**src/rtl/fetch_stage.sv**
```systemverilog
// fetch_stage: PC, instruction-memory req/ack handshake, IF/ID register,
// one-entry skid buffer for hazard stalls and branch redirect/flush.
// Optional feature macro: FETCH_MISALIGN_CHK_EN (misaligned redirect -> HALT).
module fetch_stage #(
  parameter int unsigned     XLEN      = 32,
  parameter logic [XLEN-1:0] RESET_PC  = '0,
  parameter logic [31:0]     NOP_INSTR = 32'h0000_0013
) (
  input  logic            clk,
  input  logic            rst,
  output logic            imem_req,
  output logic [XLEN-1:0] imem_addr,
  input  logic            imem_ack,
  input  logic [31:0]     imem_rdata,
  input  logic            stall,
  input  logic            redirect,
  input  logic [XLEN-1:0] redirect_pc,
  output logic            if_valid,
  output logic [XLEN-1:0] if_pc,
  output logic [31:0]     if_instr,
  output logic [6:0]      if_opcode,
  output logic            misalign
);

  localparam int unsigned ILEN = 32;
  localparam int unsigned OPW  = 7;

  typedef enum logic [1:0] {
    ST_REQ  = 2'd0,
    ST_DROP = 2'd1,
    ST_FULL = 2'd2,
    ST_HALT = 2'd3
  } state_e;

  state_e            state_q, state_d;
  logic [XLEN-1:0]   pc_q, pc_d;
  logic [XLEN-1:0]   drop_addr_q, drop_addr_d;
  logic [XLEN-1:0]   skid_pc_q, skid_pc_d;
  logic [ILEN-1:0]   skid_instr_q, skid_instr_d;
  logic              if_valid_q, if_valid_d;
  logic [XLEN-1:0]   if_pc_q, if_pc_d;
  logic [ILEN-1:0]   if_instr_q, if_instr_d;
  logic              misalign_q, misalign_d;

  logic              req_c;
  logic [XLEN-1:0]   addr_c;
  logic              ack_c;
  logic [XLEN-1:0]   redirect_tgt_c;
  logic              redirect_bad_c;

  // Request is live in REQ/DROP only; DROP keeps presenting the abandoned address.
  always_comb begin
    req_c  = !rst && ((state_q == ST_REQ) || (state_q == ST_DROP));
    addr_c = (state_q == ST_DROP) ? drop_addr_q : pc_q;
    ack_c  = req_c && imem_ack;
  end

  // Redirect target: low two bits either flag an error or are dropped.
  always_comb begin
    redirect_tgt_c = redirect_pc & ~XLEN'(3);
`ifdef FETCH_MISALIGN_CHK_EN
    redirect_bad_c = |redirect_pc[1:0];
`else
    redirect_bad_c = 1'b0;
`endif
  end

  // Next-state and datapath update; redirect beats ack/stall, HALT is terminal.
  always_comb begin
    state_d      = state_q;
    pc_d         = pc_q;
    drop_addr_d  = drop_addr_q;
    skid_pc_d    = skid_pc_q;
    skid_instr_d = skid_instr_q;
    if_valid_d   = if_valid_q;
    if_pc_d      = if_pc_q;
    if_instr_d   = if_instr_q;
    misalign_d   = misalign_q;

    if (state_q == ST_HALT) begin
      state_d = ST_HALT;
    end else if (redirect) begin
      if_valid_d   = 1'b0;
      if_instr_d   = NOP_INSTR;
      skid_pc_d    = '0;
      skid_instr_d = '0;
      if (redirect_bad_c) begin
        misalign_d = 1'b1;
        state_d    = ST_HALT;
      end else begin
        pc_d = redirect_tgt_c;
        if (req_c && !imem_ack) begin
          // Memory still owes us a response for the current address.
          drop_addr_d = addr_c;
          state_d     = ST_DROP;
        end else begin
          state_d = ST_REQ;
        end
      end
    end else begin
      unique case (state_q)
        ST_REQ: begin
          if (ack_c) begin
            pc_d = pc_q + XLEN'(4);
            if (!stall) begin
              if_instr_d = imem_rdata;
              if_pc_d    = pc_q;
              if_valid_d = 1'b1;
            end else begin
              skid_instr_d = imem_rdata;
              skid_pc_d    = pc_q;
              state_d      = ST_FULL;
            end
          end else if (!stall) begin
            if_valid_d = 1'b0;
          end
        end
        ST_FULL: begin
          if (!stall) begin
            if_instr_d   = skid_instr_q;
            if_pc_d      = skid_pc_q;
            if_valid_d   = 1'b1;
            skid_pc_d    = '0;
            skid_instr_d = '0;
            state_d      = ST_REQ;
          end
        end
        ST_DROP: begin
          if (ack_c) begin
            state_d = ST_REQ;
          end
        end
        default: begin
          state_d = state_q;
        end
      endcase
    end
  end

  // State and pipeline registers with synchronous reset.
  always_ff @(posedge clk) begin
    if (rst) begin
      state_q      <= ST_REQ;
      pc_q         <= RESET_PC;
      drop_addr_q  <= '0;
      skid_pc_q    <= '0;
      skid_instr_q <= '0;
      if_valid_q   <= 1'b0;
      if_pc_q      <= '0;
      if_instr_q   <= NOP_INSTR;
      misalign_q   <= 1'b0;
    end else begin
      state_q      <= state_d;
      pc_q         <= pc_d;
      drop_addr_q  <= drop_addr_d;
      skid_pc_q    <= skid_pc_d;
      skid_instr_q <= skid_instr_d;
      if_valid_q   <= if_valid_d;
      if_pc_q      <= if_pc_d;
      if_instr_q   <= if_instr_d;
      misalign_q   <= misalign_d;
    end
  end

  // Output drive; opcode is zeroed for bubbles so control decodes to all-zero.
  always_comb begin
    imem_req  = req_c;
    imem_addr = addr_c;
    if_valid  = if_valid_q;
    if_pc     = if_pc_q;
    if_instr  = if_instr_q;
    if_opcode = if_valid_q ? if_instr_q[OPW-1:0] : OPW'(0);
    misalign  = misalign_q;
  end

endmodule

```
**config.mk**
```make
export PLATFORM = asap7
export DESIGN_NAME = fetch_stage
export DESIGN_NICKNAME = d
export VERILOG_FILES = /design/src/rtl/fetch_stage.sv
export SDC_FILE = /design/constraint.sdc
export NUM_CORES = 1
export LEC_CHECK = 0
export ABC_AREA = 1
export BUFFER_PORTS_ARGS = -buffer_cell BUFx2_ASAP7_75t_R
export CORE_MARGIN = 0.5
export CORE_UTILIZATION = 40
export CORNER = TC
export DETAILED_ROUTE_END_ITERATION = 8
export HOLD_SLACK_MARGIN = 6.0
export PLACE_DENSITY = 0.72
export SETUP_SLACK_MARGIN = 10.0
export SLEW_MARGIN = 15
export SYNTH_ARGS = -nofsm -noshare
export SYNTH_HDL_FRONTEND = slang
export SYNTH_SLANG_ARGS = --single-unit
```
**constraint.sdc**
```tcl
# times in ps, capacitances in fF
create_clock -name clk -period 335 [get_ports clk]
set_input_delay 16.75 -clock clk [delete_from_list [all_inputs] [get_ports clk]]
set_output_delay 16.75 -clock clk [all_outputs]
set_load 5 [all_outputs]
```
# ---- After elaboration in Yosys (flattened, before gate mapping)
# Cells that the tools add are included.
dict set report totals {
  mem_bits_rw 0
  n_memories 0
  rom_bits 0
  ff_bits 195
  elab_cells 81
  input_bits 69
  latchBits 0
  out_inout_bits 106
}
dict set report classes {
  n_eq_ne 15
  n_addsub 1
  n_lt_le_gt_ge 0
  div_mod_pow 0
  reduce_logical 19
  multipliers 0
  n_mux 36
  shifts 0
  bitwise 2
}
# operator n
set ops {}
lappend ops {{$mux W32} 18}
lappend ops {{$pmux W32 S2} 4}
lappend ops {{$add A32 B3 Y32 const B} 1}
lappend ops {{$reduce_and A5 Y1} 3}
lappend ops {{$mux W2} 6}
lappend ops {{$ne A3 B3 Y1 const B} 4}
lappend ops {{$ne A4 B3 Y1 const B} 3}
lappend ops {{$reduce_and A3 Y1} 3}
lappend ops {{$ne A4 B4 Y1 const B} 2}
lappend ops {{$mux W7} 1}
lappend ops {{$ne A2 B2 Y1 const B} 3}
lappend ops {{$pmux W2 S3} 1}
lappend ops {{$reduce_and A6 Y1} 1}
lappend ops {{$reduce_bool A2 Y1} 3}
lappend ops {{$mux W1} 5}
lappend ops {{$reduce_bool A5 Y1} 1}
lappend ops {{$eq A2 B2 Y1 const B} 2}
lappend ops {{$logic_and A1 B1 Y1} 3}
lappend ops {{$reduce_bool A3 Y1} 1}
lappend ops {{$eq A2 B1 Y1 const B} 1}
lappend ops {{$logic_not A1 Y1} 2}
lappend ops {{$logic_not A2 Y1} 1}
lappend ops {{$not A1 Y1} 2}
lappend ops {{$pmux W1 S2} 1}
lappend ops {{$logic_or A1 B1 Y1} 1}

# ---- Logic depth before layout (Yosys ltp)
# Gate-level depths: netlist of run 1.
dict set report depth {
  depth_word 8
  mapped_depth 11
  depth_no_buf 8
}

# ---- Worst setup path after synthesis of run 1
# No wires, ideal clock.
dict set report synth_timing {
  path_type {register -> register}
  startpoint {reg state_q[1]}
  endpoint {reg skid_pc_q[25]}
  n_path_buf 4
  path_stages_with_launch 12
  period_less_slack_ps 290.0
  required_ps 313.5
  arrival_time_ps 268.5
  path_slack_ps 45.0
  setup_ps 21.5
  path_cell_list {DFFHQNx1 > BUFx6f > INVx4 > NOR2x2 > NAND2x2 > OA21x2 > AO21x1 > BUFx3 > BUFx12f > BUFx12f > NAND2x2 > AOI21x1}
}
dict set report synth_via {
  elab_chain_cells 6
  elab_cells_between_ends 15
  classes_between {6 x eq/ne; 2 x mux; 1 x bitwise; 6 x reduce/logical}
}
# element line
set synth_rtl {}
lappend synth_rtl {{from (decl)} 35} ;# state_e state_q, state_d;
lappend synth_rtl {{from (signal assigned)} 153} ;# state_q <= state_d;
lappend synth_rtl {{$eq A2 B1 Y1 / $logic_not A2 Y1 (equally long branches)} 53} ;# req_c = !rst && ((state_q == ST_REQ) || (state_q == ST_DROP));
lappend synth_rtl {{$logic_or A1 B1 Y1 *} 53}
lappend synth_rtl {{$logic_and A1 B1 Y1 *} 53}
lappend synth_rtl {{via imem_req} 11} ;# output logic imem_req,
lappend synth_rtl {{$logic_and A1 B1 Y1 *} 55} ;# ack_c = req_c && imem_ack;
lappend synth_rtl {{$ne A3 B3 Y1 (no line) *} n/a}
lappend synth_rtl {{$reduce_and A5 Y1 (no line) *} n/a}
lappend synth_rtl {{to (signal assigned)} 156} ;# skid_pc_q <= skid_pc_d;
lappend synth_rtl {{to (decl)} 38} ;# logic [XLEN-1:0] skid_pc_q, skid_pc_d;
# The timed path passes the listed nets; every way through them passes the cells marked *.
# A chain may end at the register's enable or synchronous reset.

# ---- Worst setup path in the final report of run 1
dict set report layout_timing {
  startpoint {reg state_q[1]}
  endpoint {reg pc_q[6]}
}
dict set report layout_via {
  elab_chain_cells 6
  elab_cells_between_ends 10
  classes_between {2 x eq/ne; 1 x bitwise; 7 x reduce/logical}
}
# element line
set layout_rtl {}
lappend layout_rtl {{$eq A2 B1 Y1 / $logic_not A2 Y1 (equally long branches)} {53, 101}}
lappend layout_rtl {{$logic_or A1 B1 Y1} 53}
lappend layout_rtl {{$logic_and A1 B1 Y1} 53}
lappend layout_rtl {{$logic_and A1 B1 Y1} 55}
lappend layout_rtl {{$reduce_bool A2 Y1 (no line)} n/a}
lappend layout_rtl {{$reduce_and A3 Y1 (no line) *} n/a}
lappend layout_rtl {{to (signal assigned)} 154} ;# pc_q <= pc_d;
lappend layout_rtl {{to (decl)} 36} ;# logic [XLEN-1:0] pc_q, pc_d;
# Mark *: on every way between the ends. The rest lies on a longest branch, timed or not.

==> flow_summary.yaml, run 1 <==
power_and_ir_drop:
  p_sw_w: 0.0005619
  ir_drop_v: 0.004203
  p_seq_share_pct: 41.3
  internal_power_w: 0.001283
  p_leak_nw: 179.8
  p_per_area_nw_per_um2: 9511
  power_frac_clock_pct: 32.4
  p_comb_share_pct: 26.3
  swShare_pct: 30.46
logic_synthesis:
  synthCells: 1353
  syn_area_um2: 157.1
  ys_types: 32
  synth_seq_cells: 189
  synth_area_per_cell_um2: 0.1161
  synth-seq-area-share_pct: 35.09
  synth_warnings: 1
finish:
  layout_common_cells: "BUFx2 (365), INVx1 (210), DFFHQNx1 (188)"
  diodes: 0
  layout_commonest_cell: "BUFx2"
  nets: 1767
  drive_gt1_share_pct: 41.44
  syn2layout_area_growth_pct: 23.51
cts:
  clockBufferDepth: 2
  cts_root_buffer: "BUFx4"
  path_clk_slew_ps: 18
  numCtsBuffers: 17
  cts_sinks: 189
  clk_latency_ps: 92
  htreeDepth: 4
  cts_tree: "done"
global_route:
  grt_max_degree: 98
  first_global_vias: 12225
  grt.overflow.total: 0
  grt_pass1_wl_um: 5937
  grtUsageTotal_pct: 10.67
floorplan:
  die_x_um: 20.82
  die-area_um2: 433.3
  ioPinCount: 175
  fp-row-count: 73
  core_um2: 389.5
  dieHeight_um: 20.82
  start_util_pct: 40.32
sta:
  period_share_pct: 95.87
  holdWs_ps: 11.45
  period_needed_ps: 321.2
  hold_viol_final: 0
  tightest_slew_ps: 223.2
  slew_headroom_pct: 30.24
  setup_tns_ps: 0
  fmax_ghz: 3.114
  rsz0062_at_grt: "yes"
  fin_worst_skew_ps: 7.182
  setup_viol: 0
  slew_viol_final: 0
  setup_ws_ps: 13.85
worst_setup_path:
  crit_top_cell: "AO21x1"
  cp_max_fo: 37
  worstSetupPathType: "register to register"
  max_stage_delay_ps: 65
  crit_path_start_kind: "register"
  cp_top_family: "buffers and inverters"
  critPathSlowestCell: "DFFHQNx2"
  arrival_ps: 389
  required_ps: 403
  cp.buffers_inverters: 4
  end_kind: "register"
  path_cells: "BUFx3 -> NAND2x1 -> AND2x2 -> AO21x1 -> INVx2 -> BUFx10 -> OAI21x1 -> BUFx2 -> AO21x1 -> AOI21x1"
min_path:
  hold_class: "input pin to register"
job:
  max-cap-violations: 0
placed_design:
  dp_slack_ps: 2.629
  gp_congestion: 0.5759
  dp_hpwl_um: 2476
  io_buffers: 169
route:
  drtPass1Iterations: 4
  num_vias: 13178
  via_per_inst: 7.096
  drt_iter0_drc: 274
  postRouteAntennaNets: 0
  remaining_drc_errors: 0
  avgRoutedWirePerCell_um: 2.060
  totalWireLength_um: 3826
run_status:
  outcome: "complete, no violations"
==> power groups by stage <==
stage | clock [W] | combinational (W) | sequential, W
floorplan | 0 | 0.000353 | 0.000775
global placement | 0 | 0.000419 | 0.000785
detailed placement | 0 | 0.000421 | 0.000785
CTS | 0.000601 | 0.000473 | 0.000762
global route | 0.000618 | 0.000505 | 0.000763
finish | 0.000598 | 0.000485 | 0.000762
==> routing by layer <==
metal / GRT usage, % / up-vias / wire length [um]
M7: 0 / - / 0
M3: 20.79 / 808 / 1836
M6: 0 / 0 / 0
M1: - / 5161 / -
M5: 2.463 / 0 / 94
M4: 3.923 / 134 / 439
M2: 24.94 / 7075 / 1456
==> cells in the mapped netlist (all sizes together) <==
cell type  number  area, um2
TIELO           1    0.04374
AND4            4     0.4082
AO22            1     0.1312
AOI211          2     0.3499
OR2             7     0.6124
OR3            10     0.8748
AND2           25      2.187
AND3           13      1.137
BUF           117      9.156
XOR2            4     0.6415
OA21          112      11.43
AO32           31      3.616
OAI21          28      3.266
OR4            55      5.613
NOR2           95      8.369
DFFHQN        189      55.11
INV           216      9.550
OA211          61      7.115
NAND2         152      13.71
AOI21          97      11.31
AOI221          3     0.6124
NAND3           4     0.6415
AO21          124      10.85
NOR3            2     0.3208
==> stage by stage <==
step / cell area [um2] / util [%] / power (W) / std cells
2_1_floorplan: 157.1 / - / 0.001128 / 1355
3_3_place_gp: 168.5 / 43.25 / 0.001204 / 1588
3_5_place_dp: 168.5 / 43.25 / 0.001206 / 1588
4_1_cts: 191.8 / 49.24 / 0.001836 / 1849
5_1_grt: 194.0 / 49.80 / 0.001886 / 1857
6_report: 194.0 / 49.80 / 0.001845 / 1857
==> flip-flops by register name, indices dropped and copies added (netlist names) <==
register	flops
drop_addr_q	32
if_instr	32
skid_pc_q	30
state_q	2
if_valid	1
pc_q	30
if_pc	30
skid_instr_q	32
==> final timing paths <==
| check | start | to | slack, ps | cells after the start |
|---|---|---|---|---|
| worst max-delay path | state_q[1] | pc_q[6] | 14 | 10 |
| worst min-delay path | redirect_pc[29] | pc_q[29] | 11 | 6 |
| worst max register to register | state_q[1] | pc_q[6] | 14 | 10 |
| worst min register to register | skid_instr_q[2] | skid_instr_q[2] | 53 | 1 |
==> tightest hold or removal path: cells and delay by family <==
| kind | cells | cell delay (ps) |
|---|---|---|
| compound gates | 2 | 33 |
| simple gates | 1 | 13 |
| buf+inv | 3 | 51 |
==> final cells by class <==
class	instances	area (um2)
Clock buffer	28	5.497
Fill cell	1858	195.6
Clock inverter	4	0.3645
Tap cell	146	4.257
Tie cell	3	0.1312
Inverter	216	9.608
Sequential cell	189	55.13
Timing Repair Buffer	441	35.15
Multi-Input combinational cell	830	83.85
==> kinds of logic (layout without fill, tap and decap cells) <==
family	Yosys count	after routing	share of synthesized area (%)
AOI/OAI and AO/OA	459	459	31.00
and+or+nand+nor	367	367	21.57
buffers and inverters	333	689	11.91
DFF	189	189	35.09
xor gates and xnor gates	4	4	0.4085
other	1	3	0.02785
==> timing repair <==
action | in CTS | in global routing
gates cloned | 4 | 2
setup endpoints to repair | 35 | 38
hold endpoints to repair | 108 | 4
setup buffers | 9 | 2
hold buffers | 216 | 4
resized for setup | 12 | 44
pin swaps | 1 | 2
Note: power is estimated with default switching activity, not from simulation.
==> run 2, diff against run 1 <==
--- a/config.mk
+++ b/config.mk
@@ -7,12 +7,15 @@
 export LEC_CHECK = 0
 export ABC_AREA = 1
 export BUFFER_PORTS_ARGS = -buffer_cell BUFx2_ASAP7_75t_R
+export CELL_PAD_IN_SITES_DETAIL_PLACEMENT = 0
+export CELL_PAD_IN_SITES_GLOBAL_PLACEMENT = 1
 export CORE_MARGIN = 0.5
 export CORE_UTILIZATION = 40
 export CORNER = TC
 export DETAILED_ROUTE_END_ITERATION = 8
+export GPL_TIMING_DRIVEN = 0
 export HOLD_SLACK_MARGIN = 6.0
-export PLACE_DENSITY = 0.72
+export PLACE_DENSITY = 0.86
 export SETUP_SLACK_MARGIN = 10.0
 export SLEW_MARGIN = 15
 export SYNTH_ARGS = -nofsm -noshare
==> run 2 against run 1 <==
Clock power decreased by 4.5%; cell count rose by 4.1%; sequential share of layout area decreased by 0.83 points; critical path type unchanged; critical endpoint is now skid_instr_q[15]; die area unchanged; sequential power shrank 0.8%; largest power group unchanged; largest cell class unchanged.
==> flow_summary.yaml, run 2 (synthesized netlist as in run 1, its figures left out) <==
cts:
  path_clk_slew_ps: 20
  cts_tree: "done"
  numCtsBuffers: 17
  clk_latency_ps: 93
  htreeDepth: 4
  cts_root_buffer: "BUFx4"
  clockBufferDepth: 2
  cts_sinks: 189
sta:
  period_share_pct: 97.73
  fin_worst_skew_ps: 8.375
  setup_viol: 0
  fmax_ghz: 3.054
  slew_headroom_pct: 71.71
  period_needed_ps: 327.4
  rsz0062_at_grt: "yes"
  hold_viol_final: 0
  tightest_slew_ps: 90.54
  slew_viol_final: 0
global_route:
  grt_max_degree: 20
  grt.overflow.total: 0
  grtUsageTotal_pct: 11.54
  grt_pass1_wl_um: 6359
  first_global_vias: 12716
placed_design:
  dp.cells: 1669
  gp_congestion: 0.5840
  dp_hpwl_um: 2919
  io_buffers: 168
power_and_ir_drop:
  p_leak_nw: 182.3
  finalPower_w: 0.001839
  p_seq_share_pct: 41.1
  ir_drop_v: 0.004253
  internal_power_w: 0.001219
  power_frac_clock_pct: 31.1
  swShare_pct: 33.66
  p_comb_share_pct: 27.8
  p_sw_w: 0.0006190
  p_per_area_nw_per_um2: 9203
floorplan:
  dieHeight_um: 20.82
  core_um2: 389.5
  die-area_um2: 433.3
  ioPinCount: 175
  die_x_um: 20.82
  start_util_pct: 40.32
  fp-row-count: 73
worst_setup_path:
  end_kind: "register"
  required_ps: 409
  cp_max_fo: 10
  crit_path_start_kind: "register"
  worstSetupPathType: "register to register"
  arrival_ps: 402
finish:
  syn2layout_area_growth_pct: 27.21
  diodes: 0
  layout_common_cells: "BUFx2 (452), INVx1 (211), DFFHQNx1 (188)"
  nets: 1844
  post-route-util_pct: 51.29
  final_cells: 1934
  drive_gt1_share_pct: 44.02
  layout_commonest_cell: "BUFx2"
min_path:
  hold_class: "input pin to register"
route:
  remaining_drc_errors: 0
  via_per_inst: 7.034
  avgRoutedWirePerCell_um: 2.130
  postRouteAntennaNets: 0
  drtPass1Iterations: 4
  totalWireLength_um: 4120
  num_vias: 13604
  drt_iter0_drc: 237
job:
  max-cap-violations: 0
run_status:
  outcome: "complete, no violations"
-- run 2: cell types whose count changed in the layout (fill, tap and decap cells not counted), moves of 3 or more --
| cell | before | now |
|---|---|---|
| BUFx12f | 5 | 2 |
| BUFx3 | 56 | 51 |
| BUFx10 | 25 | 16 |
| INVx8 | 0 | 3 |
| CKINVDCx5p33 | 0 | 4 |
| BUFx2 | 365 | 452 |
-- run 2: worst paths after layout --
| check | start | end | slack, ps | cells after the start |
|---|---|---|---|---|
| hold / removal | redirect_pc[27] | pc_q[27] | 10 | 6 |
| setup / recovery | state_q[0] | skid_instr_q[15] | 8 | 8 |
| hold reg to reg | skid_pc_q[31] | skid_pc_q[31] | 53 | 1 |
| setup reg to reg | state_q[0] | skid_instr_q[15] | 8 | 8 |
-- run 2: final cells by class --
cell class                 instances  area [um2]
buffer                           117       9.594
clock buffer                      18       3.805
clock inverter                    14       3.047
fill                            1943       189.8
inverter                         216       9.637
multi-input combinational        831       84.16
sequential                       189       55.13
tap                              146       4.257
tie                                3      0.1312
timing repair buffer             400       30.03
-- run 2: power by group through the flow --
stage / combinational, W / sequential, W / clock [W]
2_1_floorplan: 0.000353 / 0.000775 / 0
3_3_place_gp: 0.000445 / 0.000781 / 0
3_5_place_dp: 0.000447 / 0.000781 / 0
4_1_cts: 0.000497 / 0.000756 / 0.000574
5_1_grt: 0.000531 / 0.000757 / 0.000595
6_report: 0.000511 / 0.000756 / 0.000571
-- run 2: worst max-delay path: stages (launching register included) --
cell,delay (ps)
DFFHQNx1,50
BUFx3,31
INVx3,20
NOR2x1,37
NOR2x1,41
INVx2,29
BUFx2,40
OR4x1,45
AOI21x1,14
-- run 2: per-layer routing --
| layer | routed length [um] | GRT usage, % |
|---|---|---|
| M6 | 0 | 0 |
| M3 | 2028 | 23.72 |
| M7 | 0 | 0 |
| M4 | 412 | 3.194 |
| M2 | 1572 | 26.84 |
| M5 | 107 | 2.277 |
-- run 2: what timing repair did --
item | 4_1_cts | 5_1_grt
hold endpoints to repair | 97 | 3
hold buffers | 219 | 3
cloned | 3 | 1
setup endpoints to repair | 36 | 132
pin swaps | 2 | 0
resized for setup | 24 | 56
setup buffers | 3 | 4
-- run 2: metrics by stage --
| stage | TNS [ps] | worst slack (ps) | hold slack, ps | instance area (um2) |
|---|---|---|---|---|
| CTS | 0 | 3.278 | 6.075 | 197.6 |
| global placement | 0 | 2.274 | 52.86 | 173.6 |
| global route | -9.300 | -1.664 | 6.450 | 199.8 |
| floorplan | 0 | 45.00 | 31.89 | 157.1 |
| finish | 0 | 7.605 | 10.03 | 199.8 |
| detailed placement | 0 | 1.807 | 52.66 | 173.6 |
==> run 3, diff against run 2 <==
==> constraint.sdc (replaced) <==
# times in ps, capacitances in fF
create_clock -name clk -period 396 [get_ports clk]
set_input_delay 19.8 -clock clk [delete_from_list [all_inputs] [get_ports clk]]
set_output_delay 19.8 -clock clk [all_outputs]
set_load 2 [all_outputs]
==> run 3 against run 2 <==
Clock skew increased by 0.74 ps; combinational power fell by 24%; sequential cell count did not move; wire length shrank 0.95%; hold slack got worse by 1.3 ps; count of clock-buffer cells in the layout unchanged; clock power is 15% lower; sequential power shrank 15%; via count fell by 0.66%; critical path type is now register to output pin; largest cell class unchanged.
==> flow_summary.yaml, run 3 (synthesized netlist as in run 1, its figures left out) <==
floorplan:
  dieHeight_um: 20.82
  die-area_um2: 433.3
  ioPinCount: 175
  start_util_pct: 40.32
  fp-row-count: 73
  die_x_um: 20.82
  core_um2: 389.5
worst_setup_path:
  cp_max_fo: 10
  crit_path_start_kind: "register"
  end_kind: "output pin"
  arrival_ps: 353
  worstSetupPathType: "register to output pin"
  required_ps: 376
route:
  avgRoutedWirePerCell_um: 2.131
  postRouteAntennaNets: 0
  via_per_inst: 7.057
  drtPass1Iterations: 4
  totalWireLength_um: 4081
  num_vias: 13514
  remaining_drc_errors: 0
  drt_iter0_drc: 235
finish:
  syn2layout_area_growth_pct: 24.87
  drive_gt1_share_pct: 42.51
  layout_commonest_cell: "BUFx2"
  n_fill_cell: 1978
  nets: 1825
  seq_area_um2: 55.11
  post-route-util_pct: 50.34
  layout_common_cells: "BUFx2 (483), INVx1 (212), DFFHQNx1 (189)"
  multiInputGateArea_um2: 83.19
  diodes: 0
cts:
  post-cts-setup-buffer-count: 0
  cts_tree: "done"
  clockBufferDepth: 2
  cts_sinks: 189
  path_clk_slew_ps: 21
  htreeDepth: 4
  clk_latency_ps: 94
  numCtsBuffers: 17
  cts_root_buffer: "BUFx4"
power_and_ir_drop:
  p_sw_w: 0.0004886
  ir_drop_v: 0.003613
  p_comb_share_pct: 25.7
  p_per_area_nw_per_um2: 7696
  power_frac_clock_pct: 32.0
  swShare_pct: 32.37
  p_leak_nw: 175.4
  p_seq_share_pct: 42.3
  internal_power_w: 0.001021
placed_design:
  dp_slack_ps: 62.81
  dp_hpwl_um: 2919
  gp_congestion: 0.5840
  io_buffers: 168
sta:
  rsz0062_at_grt: "yes"
  setup_tns_ps: 0
  slew_headroom_pct: 71.56
  setup_viol: 0
  period_share_pct: 94.04
  fmax_ghz: 2.685
  slew_viol_final: 0
  period_needed_ps: 372.4
  setup_ws_ps: 23.59
  fin_worst_skew_ps: 9.116
  tightest_slew_ps: 91.02
  hold_viol_final: 0
job:
  max-cap-violations: 0
run_status:
  outcome: "complete, no violations"
global_route:
  grt_pass1_wl_um: 6329
  grtUsageTotal_pct: 11.48
  grt_max_degree: 20
  first_global_vias: 12632
  grt.overflow.total: 0
min_path:
  hold_class: "input pin to register"
[run 3: power by group through the flow]
stage          Combinational, W  Sequential, W  Clock [W]
6_report               0.000387       0.000639   0.000483
3_3_place_gp           0.000346       0.000660          0
4_1_cts                0.000385       0.000639   0.000486
2_1_floorplan          0.000269       0.000655          0
3_5_place_dp           0.000347       0.000661          0
5_1_grt                0.000405       0.000640   0.000503
[run 3: through the flow]
step           total power, W  hold slack, ps  instances  area [um2]
3_3_place_gp         0.001006           52.86       1669       173.6
3_5_place_dp         0.001008           52.66       1669       173.6
5_1_grt              0.001548           6.278       1915       196.1
2_1_floorplan       0.0009241           34.94       1355       157.1
4_1_cts              0.001510           6.486       1912       195.9
6_report             0.001509           8.698       1915       196.1
[run 3: routing by layer]
metal  track usage (%)  routed length [um]  vias to the layer above
M5               2.193                  98                        0
M2               26.68                1575                     7235
M1                   -                   -                     5277
M7                   0                   0                        -
M6                   0                   0                        0
M4               3.122                 403                      146
M3               23.68                2003                      856
[run 3: repair_timing]
action                                  CTS  global route
hold buffers                            211             3
gates resized for setup                   0             1
endpoints found under the setup margin    0             3
hold endpoints to repair                 96             3
[run 3: cell type report]
class,count,area share (%)
plain buffers,117,4.676
multi-input cells,830,42.42
tie cells,3,0.06691
repair buffers,382,14.20
well taps,146,2.171
clock inverters,14,1.554
inverters,216,4.870
clock buffers,18,1.940
flip-flops and latches,189,28.10
[run 3: worst paths after layout]
path / from / endpoint / slack [ps] / cells after the start
hold / removal: redirect_pc[13] / pc_q[13] / 9 / 6
hold reg to reg: skid_pc_q[31] / skid_pc_q[31] / 53 / 1
setup reg to reg: pc_q[2] / pc_q[25] / 50 / 8
setup / recovery: state_q[1] / imem_addr[17] / 24 / 7
[run 3: worst max-delay path: stages, from the launching register on]
cell,delay [ps]
DFFHQNx1,56
BUFx6f,25
INVx4,14
NOR2x1,38
BUFx2,54
NOR2x1,19
AO21x1,29
BUFx2,23
